## src/rtl/loader_pkg.sv

```systemverilog
// Shared types and constants for the program loader.
// No logic of its own; the state encoding and byte order live here.
// Byte order is a single constant so the word assembly has one definition.
package loader_pkg;

    typedef enum logic [2:0] {
        ST_IDLE,
        ST_COUNT,
        ST_LO,
        ST_HI,
        ST_CHECK,
        ST_DONE,
        ST_ERROR
    } state_t;

    // Frame is good when the mod-256 sum of every byte, checksum included, equals this
    localparam logic [7:0] CKSUM_GOOD = 8'h00;

    // Instructions arrive low byte first
    localparam bit LO_FIRST = 1'b1;

    // Build a 16-bit word from the two bytes in arrival order
    function automatic logic [15:0] assemble(input logic [7:0] first_byte,
                                             input logic [7:0] second_byte);
        return LO_FIRST ? {second_byte, first_byte} : {first_byte, second_byte};
    endfunction

endpackage

```

## src/rtl/byte_checksum.sv

```systemverilog
// Purpose: 8-bit mod-256 running sum over accepted frame bytes.
// Latency: sum updates on the edge after add; zero looks ahead combinationally.
// Backpressure: none; adds only when the parent asserts add.
module byte_checksum
    import loader_pkg::*;
(
    input  logic       clk,
    input  logic       reset,
    input  logic       clear,
    input  logic       add,
    input  logic [7:0] din,
    output logic       zero
);

    logic [7:0] acc;
    logic [7:0] next_sum;

    assign next_sum = acc + din;

    // zero answers "would the sum including the byte on din be good", so the
    // parent can decide on the checksum byte in the same cycle it is accepted
    assign zero = (next_sum == CKSUM_GOOD);

    // Accumulate accepted bytes; clear wins over add at load start
    always_ff @(posedge clk or posedge reset) begin
        if (reset) begin
            acc <= 8'h00;
        end else if (clear) begin
            acc <= 8'h00;
        end else if (add) begin
            acc <= next_sum;
        end
    end

endmodule

```

## src/rtl/program_loader.sv

```systemverilog
// Purpose: receive a framed byte stream, write instruction memory, verify checksum, release CPU.
// Latency: write strobe and done/error are registered, one cycle after the causing byte.
// Backpressure: in_ready depends only on state; a low in_valid stalls with no state change.
module program_loader
    import loader_pkg::*;
#(
    parameter int INSTR_W = 9,
    parameter int ADDR_W  = 5
) (
    input  logic               clk,
    input  logic               reset,
    input  logic               start,
    input  logic               in_valid,
    input  logic [7:0]         in_data,
    output logic               in_ready,
    output logic               imem_we,
    output logic [ADDR_W-1:0]  imem_addr,
    output logic [INSTR_W-1:0] imem_wdata,
    output logic               cpu_reset,
    output logic               busy,
    output logic               done,
    output logic               error
);

    localparam int         DEPTH   = 2 ** ADDR_W;
    localparam logic [8:0] DEPTH_9 = 9'(DEPTH);

    state_t              state;
    logic [7:0]          lo_byte;
    logic [ADDR_W-1:0]   index;
    logic [ADDR_W-1:0]   last_idx;
    logic                xfer;
    logic                can_start;
    logic                count_ok;
    logic                cks_zero;

    assign in_ready  = (state == ST_COUNT) || (state == ST_LO) ||
                       (state == ST_HI)    || (state == ST_CHECK);
    assign xfer      = in_valid && in_ready;
    assign can_start = start && ((state == ST_IDLE) || (state == ST_DONE) || (state == ST_ERROR));
    assign count_ok  = (in_data != 8'h00) && ({1'b0, in_data} <= DEPTH_9);

    byte_checksum u_cksum (
        .clk   (clk),
        .reset (reset),
        .clear (can_start),
        .add   (xfer),
        .din   (in_data),
        .zero  (cks_zero)
    );

    // Load sequencer: frame parsing, write strobe generation and status flags
    always_ff @(posedge clk or posedge reset) begin
        if (reset) begin
            state      <= ST_IDLE;
            lo_byte    <= 8'h00;
            index      <= '0;
            last_idx   <= '0;
            imem_we    <= 1'b0;
            imem_addr  <= '0;
            imem_wdata <= '0;
            cpu_reset  <= 1'b1;
            busy       <= 1'b0;
            done       <= 1'b0;
            error      <= 1'b0;
        end else begin
            imem_we <= 1'b0;
            case (state)
                ST_IDLE, ST_DONE, ST_ERROR: begin
                    if (can_start) begin
                        state     <= ST_COUNT;
                        index     <= '0;
                        done      <= 1'b0;
                        error     <= 1'b0;
                        busy      <= 1'b1;
                        cpu_reset <= 1'b1;
                    end
                end
                ST_COUNT: begin
                    if (xfer) begin
                        if (count_ok) begin
                            // N-1 fits in ADDR_W bits because N <= DEPTH
                            last_idx <= ADDR_W'(in_data - 8'd1);
                            state    <= ST_LO;
                        end else begin
                            state <= ST_ERROR;
                            error <= 1'b1;
                            busy  <= 1'b0;
                        end
                    end
                end
                ST_LO: begin
                    if (xfer) begin
                        lo_byte <= in_data;
                        state   <= ST_HI;
                    end
                end
                ST_HI: begin
                    if (xfer) begin
                        imem_we    <= 1'b1;
                        imem_addr  <= index;
                        imem_wdata <= INSTR_W'(assemble(lo_byte, in_data));
                        index      <= index + 1'b1;
                        state      <= (index == last_idx) ? ST_CHECK : ST_LO;
                    end
                end
                ST_CHECK: begin
                    if (xfer) begin
                        busy <= 1'b0;
                        if (cks_zero) begin
                            state     <= ST_DONE;
                            done      <= 1'b1;
                            cpu_reset <= 1'b0;
                        end else begin
                            state <= ST_ERROR;
                            error <= 1'b1;
                        end
                    end
                end
                default: state <= ST_IDLE;
            endcase
        end
    end

endmodule

```

## config.mk

```make
export PLATFORM = ihp-sg13g2
export DESIGN_NAME = program_loader
export DESIGN_NICKNAME = d
export VERILOG_FILES = /design/src/rtl/loader_pkg.sv /design/src/rtl/byte_checksum.sv /design/src/rtl/program_loader.sv
export SDC_FILE = /design/constraint.sdc
export NUM_CORES = 1
export LEC_CHECK = 0
export CORE_ASPECT_RATIO = 1.2
export CORE_MARGIN = 17
export CORE_UTILIZATION = 29
export CTS_BUF_LIST = sg13g2_buf_4 sg13g2_buf_8 sg13g2_buf_16
export DETAILED_ROUTE_END_ITERATION = 8
export DONT_BUFFER_PORTS = 1
export PLACE_DENSITY_LB_ADDON = 0.05
export SLEW_MARGIN = 30
export SYNTH_ARGS = -nofsm -noshare
export SYNTH_HDL_FRONTEND = slang
export SYNTH_SLANG_ARGS = --single-unit
```

## constraint.sdc

```tcl
create_clock -name clk -period 4 [get_ports clk]
set_input_delay 0.2 -clock clk [delete_from_list [all_inputs] [get_ports clk]]
set_output_delay 0.2 -clock clk [all_outputs]
set_load 0.05 [all_outputs]
```

==> metrics.txt, run 1 <==
outcome completed; footprint of the multi-input gates 2370 µm²; residual antenna-violating net count after detailed routing 0; maximum number of buffers from clock root to sink 2; clock latency reported for the late side of the worst-skew pair 0.17 ns; Worst Clk Skew 0.00190 ns; achievable clock frequency 573 MHz; post-synthesis cell area 4960 µm²; via count of the first global-routing pass 2110; routability cong. 0.453; final setup violation count 0; share of final-layout standard cells stronger than drive strength 1 0.0462; CP Class flip-flop to flip-flop; Switching Fraction 0.314; number of buffers inserted by hold repair at cts 0; flip-flop and latch count after synthesis 48; I/O pin count 32; number of max-capacitance violations reported 0; clock-pin slew of the registers on the worst-case setup and hold paths 0.03 ns; largest net degree at the start of global routing 14; fin crit share 0.436; grt total ovfl 0; total number of tap cells 0; DRC violation count after routing 0; Comb power frac 0.267; core region area 16600 µm²; Worst Path Required 4.06 ns; DIE WIDTH 153 µm; clock tree from TritonCTS done; FF/Latch Area 2350 µm²; sequential share of the synthesized area 0.474; total count of max-transition violations in the final report 0; first-pass iteration count of the detailed router 4; post-placement cell count 294; portion of total power attributed to the clock network 0.146; VDD IR max 0.00250 V; Vias 2018; post-cts resize count 0; power per cell area 379 nW/µm²; count of distinct cell types in the synthesized netlist 32; critical path endpoint category flip-flop; half-perimeter wire length after placement 7.18 mm; Seq pwr share 0.587; filler cell count in the final layout 1123; overall fraction of global-route tracks in use 0.0492; synth warn 1; Worst setup SP type flip-flop; routed via count divided by cell count 6.66; Detailed Route WL 9.42 mm; setup repair after global routing missed its margin false; min Tclk post-route 1.75 ns; max-fanout violation count 0; H-Tree Depth 3; Hold Vio Cnt, Final 0; global-route wire length before repair 14.8 mm; sum of negative setup slack 0 ns; total net switching power 612 µW; number of antenna violations at the first check in global routing 0; Starting Density 0.298; headroom to the max-slew limit 0.799; Final nets 317; initial detailed-routing violation count 47; net count of the mapped netlist 305; worst min path class input pin to flip-flop; largest fanout on the critical path 6; cell at the root of the clock tree sg13g2_buf_8; average size of a mapped cell 16.9 µm²; P&R area growth vs syn 3.40%; slew at the pin with the worst max-slew slack 0.504 ns; Chip Height 177 µm; Row Count 37; number of antenna diodes 0; total internal power 1330 µW; Worst Path Arrival 1.80 ns; Non-Filler Instances 303; TritonCTS Buffers 9; count of input and output buffers 0; Die Area 27200 µm²; count of clock tree sinks 48; post-CTS setup buffer count 0; Final Total Pwr 1940 µW; average wire per cell in the routed design 31.1 µm; cells after synthesis 293; cell leakage power 0.737 µW
==> per-layer routing <==
| metal | GRT usage | wire [µm] | share of wire | up-vias |
|---|---|---|---|---|
| Metal1 | - | - | - | 1076 |
| Metal2 | 0.126 | 5280 | 0.56 | 927 |
| Metal3 | 0.0769 | 4120 | 0.44 | 15 |
| Metal4 | 0 | 28 | 0.0030 | 0 |
| Metal5 | 0 | 0 | 0 | - |
==> state kept, by name, summed over array words and instances, names as in the netlist <==
register,flops
lo_byte,8
state,3
cpu_reset,1
imem_wdata,9
error,1
u_cksum.acc,8
last_idx,5
busy,1
imem_we,1
imem_addr,5
index,5
done,1
==> power groups by stage <==
stage	Sequential [µW]	Combinational [µW]	Clock, µW
global route	1170	584	317
floorplan	1110	440	0
finish	1140	519	284
detailed placement	1160	523	0
global placement	1150	527	0
CTS	1150	525	296
==> cells in the final DEF, fill, tap and decap left out, drive strengths merged, types with 11 or more instances in the layout <==
cell and n:
buf 24, dfrbpq 48, inv 16, mux2 27, nand2 24, nand3 12, nor2 22, nor3 13
o21ai 30, xnor2 13, xor2 11
==> stage by stage <==
step,instance area [µm²],setup WS (ns),hold WS [ns],util
6_report,5130,2.25,0.108,0.308
5_1_grt,5130,2.08,0.100,0.308
4_1_cts,5130,2.21,0.107,0.308
3_5_place_dp,4910,2.23,0.290,0.295
3_3_place_gp,4910,2.27,0.288,0.295
2_1_floorplan,4960,2.47,0.270,-
==> critical path, stage by stage, from the launching register on <==
cell and delay [ns]:
sg13g2_dfrbpq_1 0.21, sg13g2_nor2_1 0.14, sg13g2_xnor2_1 0.44, sg13g2_nand2_1 0.29
sg13g2_inv_1 0.18, sg13g2_nor2_1 0.14, sg13g2_a21o_1 0.13, sg13g2_a21o_1 0.11
==> cell families (layout without fill, tap and decap cells) <==
logic type,after synthesis,after routing,share of synthesized area
mux,27,27,0.0996
xor+xnor,24,24,0.0703
simple gates,108,108,0.193
buf+inv,30,40,0.0483
flops,48,48,0.474
compound gates,56,56,0.115
==> Yosys cell counts, drive strengths merged <==
cell	count	area (µm²)
xor2	11	160
nor2b	4	36.3
o21ai	30	272
or3	1	14.5
dfrbpq	48	2350
and4	1	14.5
nor3	13	125
nand4	4	43.5
nor4	6	65.3
a21o	7	88.9
nand2	24	174
or4	2	29.0
nand3	12	109
inv	16	87.1
xnor2	13	189
and2	5	45.4
nand3b	1	12.7
buf	14	152
or2	3	29.0
a221oi	5	72.6
nor2	22	160
a22oi	4	43.4
mux2	27	494
a21oi	10	90.7
nand2b	8	72.6
and3	2	25.4
==> cell type report <==
| type | count | area share |
|---|---|---|
| clock buffers | 9 | 0.0414 |
| inverters | 16 | 0.0170 |
| multi-input cells | 215 | 0.462 |
| flip-flops and latches | 48 | 0.459 |
| repair buffers | 15 | 0.0212 |
==> worst paths after layout <==
path | from | endpoint | slack (ns) | cells past startpoint
min | in_data[0] | last_idx[0]$_DFFE_PP0P_ | 0.11 | 1
max | state[0]$_DFFE_PP0P_ | u_cksum.acc[6]$_DFFE_PP0P_ | 2.25 | 7
min in group asynchronous | reset | lo_byte[0]$_DFFE_PP0P_ | 0.29 | 1
min reg2reg | last_idx[0]$_DFFE_PP0P_ | last_idx[0]$_DFFE_PP0P_ | 0.29 | 2
max in group asynchronous | reset | error$_DFFE_PP0P_ | 3.13 | 3
max reg2reg | state[0]$_DFFE_PP0P_ | u_cksum.acc[6]$_DFFE_PP0P_ | 2.25 | 7
Power figures use the tool's default switching activity.
==> run 2: changes to the inputs <==
--- a/config.mk
+++ b/config.mk
@@ -5,6 +5,7 @@
 export SDC_FILE = /design/constraint.sdc
 export NUM_CORES = 1
 export LEC_CHECK = 0
+export ABC_AREA = 1
 export CORE_ASPECT_RATIO = 1.2
 export CORE_MARGIN = 17
 export CORE_UTILIZATION = 29
==> constraint.sdc (replaced) <==
create_clock -name clk -period 1.6 [get_ports clk]
set_input_delay 0.08 -clock clk [delete_from_list [all_inputs] [get_ports clk]]
set_output_delay 0.08 -clock clk [all_outputs]
set_load 0.05 [all_outputs]
==> metrics.txt, run 2 <==
half-perimeter wire length after placement 5.98 mm (-17%); share of Yosys cell area claimed by the top area cell type 0.541 (+0.0670); most common cell after layout, fill and taps aside sg13g2_dfrbpq_1; achievable clock frequency 708 MHz (+24%); CP Class flip-flop to flip-flop; average size of a mapped cell 15.9 µm² (-6.0%); largest fanout on the critical path 3 (-3); Biggest register imem_wdata; most frequent cells in the layout 47 x sg13g2_dfrbpq_1, 42 x sg13g2_inv_1, 40 x sg13g2_nand2_1, 25 x sg13g2_nor2_1, 23 x sg13g2_o21ai_1; Worst Path Required 1.71 ns (-2.35 ns); flip-flop and latch count after synthesis 48 (unchanged); P&R area growth vs syn 9.44%; headroom to the max-slew limit 0.903 (+0.104); total number of tap cells 0 (unchanged); Worst Clk Skew 0.00603 ns (+0.00413 ns); outcome completed; Layout Cell Area excl Fill 4750 µm² (-7.3%); cell leakage power 0.609 µW (-17%); global-route wire length before repair 12.8 mm (-14%); largest net degree at the start of global routing 9 (-5); cell taking the most area after synthesis sg13g2_dfrbpq_1; cells after synthesis 273 (-6.8%); min Tclk post-route 1.41 ns (-0.332 ns); VDD IR max 0.00744 V (+200%); routed via count divided by cell count 5.66 (-15%); Metal4 wire length 17 µm (-39%); r2r setup slk 0.19 ns (-2.07 ns); Chip Height 168 µm (-5.2%); power per cell area 929 nW/µm² (+140%); post-synthesis cell area 4340 µm² (-12%); worst min path class input pin to flip-flop; critical path endpoint category flip-flop; sequential share of the synthesized area 0.541 (+0.0670); Vias 1761 (-13%); Worst Path Arrival 1.53 ns (-0.27 ns); initial detailed-routing violation count 58 (+23%); total count of max-transition violations in the final report 0 (unchanged); count of input and output buffers 0 (unchanged); first-pass iteration count of the detailed router 4 (unchanged); maximum number of buffers from clock root to sink 2 (unchanged); count of distinct cell types in the synthesized netlist 21 (-34%); share of the synthesized netlist area taken by xor and xnor gates 0.0602 (-0.0101); residual antenna-violating net count after detailed routing 0 (unchanged); Row Count 34 (-8.1%); slew at the pin with the worst max-slew slack 0.244 ns (-0.260 ns); DIE WIDTH 146 µm (-5.0%); cell at the root of the clock tree sg13g2_buf_4; max-fanout violation count 0 (unchanged); flip-flop count of the largest register, all copies and words added 9 (unchanged); sum of negative setup slack 0 ns (unchanged); prevailing post-synth register cell sg13g2_dfrbpq_1; WL Metal2 4.15 mm (-21%); number of antenna violations at the first check in global routing 0 (unchanged); Die Area 24500 µm² (-9.9%); dominant cell type by count on the critical path sg13g2_nand2_2; I/O pin count 32 (unchanged); DRC violation count after routing 0 (unchanged); overall fraction of global-route tracks in use 0.0476 (-0.00161); Final nets 325 (+2.5%); fin crit share 0.883 (+0.447); portion of netlist area occupied by mux cells 0.0251 (-0.0745); average wire per cell in the routed design 25.3 µm (-18%); Metal3 WL post-DR 3.72 mm (-9.6%); number of antenna diodes 0 (unchanged); routability cong. 0.469 (+3.6%); net count of the mapped netlist 285 (-6.6%); most used standard cell by instance count after synthesis sg13g2_dfrbpq_1; clock tree from TritonCTS done; final setup violation count 0 (unchanged); number of max-capacitance violations reported 0 (unchanged); clock-pin slew of the registers on the worst-case setup and hold paths 0.05 ns (+0.02 ns); cell types with the largest area share after synthesis sg13g2_dfrbpq_1 54%, sg13g2_nand2_1 6.7%, sg13g2_inv_1 5.3%; Crit path largest cell delay 0.22 ns (-0.22 ns); TritonCTS Buffers 9 (unchanged); setup repair after global routing missed its margin false; cell chain of the critical path nand2_2 > o21ai_1 > nand2_1 > nand2_2 > nand2_2 > nand2_2 > nand2_2 > nand2_2 > xor2_1 > nand2b_1 > nor2_1 > nand3_1 > nand2b_1 > nand2_1; Starting Density 0.303 (+0.00577); registers with the highest flip-flop counts imem_wdata x9, lo_byte x8, u_cksum.acc x8; Hold Vio Cnt, Final 0 (unchanged); slowest library cell on the worst path sg13g2_dfrbpq_1; H-Tree Depth 3 (unchanged); grt total ovfl 0 (unchanged); main combinational cell family by area after synthesis simple AND/OR/NAND/NOR gates; core region area 14300 µm² (-14%); cell family with most CP delay simple AND/OR/NAND/NOR gates; filler cell count in the final layout 970 (-14%); via count of the first global-routing pass 1941 (-8.0%); compound-gate portion of the synthesized area 0.111 (-0.00347); Worst setup SP type flip-flop; number of buffer and inverter stages on the critical path 0 (-1); count of clock tree sinks 48 (unchanged); share of final-layout standard cells stronger than drive strength 1 0.103 (+0.0567); tightest hold margin 0.0235 ns (-0.0844 ns); clock latency reported for the late side of the worst-skew pair 0.23 ns (+0.06 ns); most instantiated cells after synthesis 48 x sg13g2_dfrbpq_1, 42 x sg13g2_inv_1, 40 x sg13g2_nand2_1; dpl cell area 4460 µm² (-9.2%); Detailed Route WL 7.88 mm (-16%); synthesized-area fraction occupied by and/or/nand/nor cells 0.198 (+0.00468); synth warn 1 (unchanged)
==> run 2: cell types whose count changed in the layout (fill, tap and decap cells not counted), sizes merged, moves of 6 or more <==
cell         previous run  this run
buf                    24        35
dlygate4sd3             0         8
nor3                   13         6
mux2                   27         6
nand2                  24        51
a21oi                  10        20
nor4                    6         0
o21ai                  30        23
nor2                   22        28
inv                    16        42
xnor2                  13         6
==> run 2: cell families after synthesis <==
group	Yosys count
muxes	6
buffers and inverters	47
AOI/OAI and AO/OA	51
DFF	48
xor gates and xnor gates	18
and+or+nand+nor	103
==> run 2: final timing paths <==
check | from | to | cells past startpoint
setup / recovery | u_cksum.acc[0]$_DFFE_PP0P_ | done$_DFFE_PP0P_ | 14
hold / removal | in_data[4] | last_idx[4]$_DFFE_PP0P_ | 2
setup reg to reg | u_cksum.acc[0]$_DFFE_PP0P_ | done$_DFFE_PP0P_ | 14
hold reg to reg | lo_byte[2]$_DFFE_PP0P_ | lo_byte[2]$_DFFE_PP0P_ | 2
max in group asynchronous | reset | lo_byte[2]$_DFFE_PP0P_ | 3
min in group asynchronous | reset | busy$_DFFE_PP0P_ | 1
==> run 2: power by group <==
part	internal, µW	switching [µW]	total (µW)
Clock	207	266	474
Sequential	2290	509	2800
Combinational	488	656	1140
==> run 2: cell type report <==
type	instances	area [µm²]	share of cell area
flip-flops and latches	48	2350	0.495
multi-input cells	178	1710	0.360
repair buffers	34	330	0.0695
inverters	42	229	0.0481
clock buffers	9	131	0.0275
==> run 2: what timing repair did <==
| action | CTS | global route |
|---|---|---|
| hold endpoints to repair | 11 | 0 |
| setup buffers | 0 | 4 |
| endpoints found under the setup margin | 0 | 3 |
| gates resized for setup | 0 | 1 |
| hold buffers | 8 | 0 |
==> run 2: routing by layer <==
metal   vias to the layer above  global-route usage  share of wire
Metal5                        -                   0              0
Metal4                        0                   0         0.0022
Metal3                        4              0.0815           0.47
Metal2                      771               0.112           0.53
Metal1                      986                   -              -
==> run 2: stage by stage <==
step | cells | worst slack, ns | total power [µW] | util
floorplan | 273 | 0.250 | 3650 | -
global placement | 290 | 0.183 | 3960 | 0.312
detailed placement | 290 | 0.165 | 3960 | 0.312
CTS | 307 | 0.147 | 4460 | 0.330
global route | 311 | 0.00725 | 4730 | 0.332
finish | 311 | 0.187 | 4420 | 0.332
==> run 3: changes to the inputs <==
--- a/config.mk
+++ b/config.mk
@@ -8,7 +8,7 @@
 export ABC_AREA = 1
 export CORE_ASPECT_RATIO = 1.2
 export CORE_MARGIN = 17
-export CORE_UTILIZATION = 29
+export CORE_UTILIZATION = 30
 export CTS_BUF_LIST = sg13g2_buf_4 sg13g2_buf_8 sg13g2_buf_16
 export DETAILED_ROUTE_END_ITERATION = 8
 export DONT_BUFFER_PORTS = 1
==> metrics.txt, run 3 (synthesis gave the netlist of run 2 again) <==
largest fanout on the critical path 3 (unchanged); grt total ovfl 0 (unchanged); routability cong. 0.473 (+0.81%); I/O pin count 32 (unchanged); VDD IR max 0.00924 V (+24%); min Tclk post-route 1.43 ns (+0.0214 ns); most common cell after layout, fill and taps aside sg13g2_dfrbpq_1; fin crit share 0.897 (+0.0134); TritonCTS Buffers 9 (unchanged); Vias 1766 (+0.28%); Worst setup SP type flip-flop; Final nets 319 (-1.8%); cell chain of the critical path nand2_2 > o21ai_1 > nand2_1 > nand2_2 > nand2_2 > nand2_2 > nand2_2 > nand2_2 > xor2_1 > nand2b_1 > nor2_2 > nand3_1 > nand2b_1 > nand2_1; core region area 14100 µm² (-1.7%); Biggest register imem_wdata; filler cell count in the final layout 931 (-4.0%); cell leakage power 0.600 µW (-1.5%); Worst Path Required 1.72 ns (about the same); number of buffer and inverter stages on the critical path 0 (unchanged); setup repair after global routing missed its margin false; cell family with most CP delay simple AND/OR/NAND/NOR gates; worst min path class input pin to flip-flop; via count of the first global-routing pass 1912 (-1.5%); outcome completed; Die Area 23900 µm² (-2.6%); Hold Vio Cnt, Final 0 (unchanged); routed via count divided by cell count 5.79 (+2.3%); headroom to the max-slew limit 0.903 (about the same); Chip Height 166 µm (-1.3%); number of max-capacitance violations reported 0 (unchanged); DRC violation count after routing 0 (unchanged); global-route wire length before repair 12.4 mm (-3.5%); critical path endpoint category flip-flop; dominant cell type by count on the critical path sg13g2_nand2_2; Row Count 34 (unchanged); P&R area growth vs syn 8.10%; count of input and output buffers 0 (unchanged); total count of max-transition violations in the final report 0 (unchanged); residual antenna-violating net count after detailed routing 0 (unchanged); Metal4 wire length 12 µm (-29%); max-fanout violation count 0 (unchanged); slew at the pin with the worst max-slew slack 0.244 ns (+0.000186 ns); registers with the highest flip-flop counts imem_wdata x9, lo_byte x8, u_cksum.acc x8; clock-pin slew of the registers on the worst-case setup and hold paths 0.05 ns (about the same); Final Total Pwr 4390 µW (-0.54%); number of antenna diodes 0 (unchanged); largest net degree at the start of global routing 9 (unchanged); Metal3 WL post-DR 3.61 mm (-2.9%); maximum number of buffers from clock root to sink 2 (unchanged); half-perimeter wire length after placement 6.03 mm (+0.78%); Detailed Route WL 7.74 mm (-1.8%); CP Class flip-flop to flip-flop; sum of negative setup slack 0 ns (unchanged); share of final-layout standard cells stronger than drive strength 1 0.0918 (-0.0111); Worst Path Arrival 1.55 ns (+0.02 ns); final setup violation count 0 (unchanged); total number of tap cells 0 (unchanged); initial detailed-routing violation count 67 (+16%); flip-flop count of the largest register, all copies and words added 9 (unchanged); DR top layer Metal4; slowest library cell on the worst path sg13g2_dfrbpq_1; clock tree from TritonCTS done; DIE WIDTH 144 µm (-1.3%); Starting Density 0.309 (+0.00532); average wire per cell in the routed design 25.4 µm (+0.16%); clock latency reported for the late side of the worst-skew pair 0.23 ns (about the same); number of antenna violations at the first check in global routing 0 (unchanged); WL Metal2 4.12 mm (-0.68%); H-Tree Depth 3 (unchanged); Crit path largest cell delay 0.21 ns (about the same); overall fraction of global-route tracks in use 0.0471 (-0.000545); most frequent cells in the layout 48 x sg13g2_dfrbpq_1, 42 x sg13g2_inv_1, 40 x sg13g2_nand2_1, 24 x sg13g2_nor2_1, 23 x sg13g2_o21ai_1; cell at the root of the clock tree sg13g2_buf_4; first-pass iteration count of the detailed router 4 (unchanged); Worst Clk Skew 0.00680 ns (+0.000767 ns); power per cell area 936 nW/µm² (+0.69%); count of clock tree sinks 48 (unchanged); achievable clock frequency 697 MHz (-1.5%)
[run 3: worst paths after layout]
kind                                            start                          to  slack (ns)  cells after the start
setup / recovery           u_cksum.acc[0]$_DFFE_PP0P_            done$_DFFE_PP0P_        0.17                     14
hold / removal                             in_data[7]      lo_byte[7]$_DFFE_PP0P_       0.003                      2
setup reg to reg           u_cksum.acc[0]$_DFFE_PP0P_            done$_DFFE_PP0P_        0.17                     14
hold reg to reg                lo_byte[1]$_DFFE_PP0P_      lo_byte[1]$_DFFE_PP0P_        0.29                      2
max in group asynchronous                       reset   imem_wdata[6]$_DFFE_PP0P_        1.01                      3
min in group asynchronous                       reset  u_cksum.acc[6]$_DFFE_PP0P_        0.11                      1
[run 3: final cells by class]
class	instances	area (µm²)	share of cell area
Multi-Input combinational cell	178	1710	0.365
Inverter	42	229	0.0487
Clock buffer	9	131	0.0278
Sequential cell	48	2350	0.501
Timing Repair Buffer	28	270	0.0576
[run 3: per-layer routing]
layer	global-route usage	vias to the layer above
Metal1	-	975
Metal4	0	0
Metal5	0	-
Metal2	0.112	787
Metal3	0.0792	4
[run 3: stage by stage]
stage / area (µm²) / worst slack (ns) / hold WS [ns] / std cells / util
4_1_cts: 4680 / 0.123 / 0.00319 / 304 / 0.333
3_5_place_dp: 4440 / 0.147 / 0.174 / 288 / 0.316
2_1_floorplan: 4340 / 0.250 / 0.194 / 273 / -
6_report: 4700 / 0.165 / 0.00291 / 305 / 0.334
3_3_place_gp: 4440 / 0.131 / 0.175 / 288 / 0.316
5_1_grt: 4700 / 0.0161 / 0.00204 / 305 / 0.334
[run 3: report_power, final]
group	internal, µW	switching [µW]	total, µW
Sequential	2290	510	2800
Combinational	473	659	1130
Clock	207	255	462
Total	2970	1420	4390
[run 3: timing repair]
action                                 in CTS  in global routing
setup buffers                               0                  1
setup endpoints to repair                   0                  2
hold buffers                                7                  0
endpoints found under the hold margin       9                  0
gates resized for setup                     0                  1
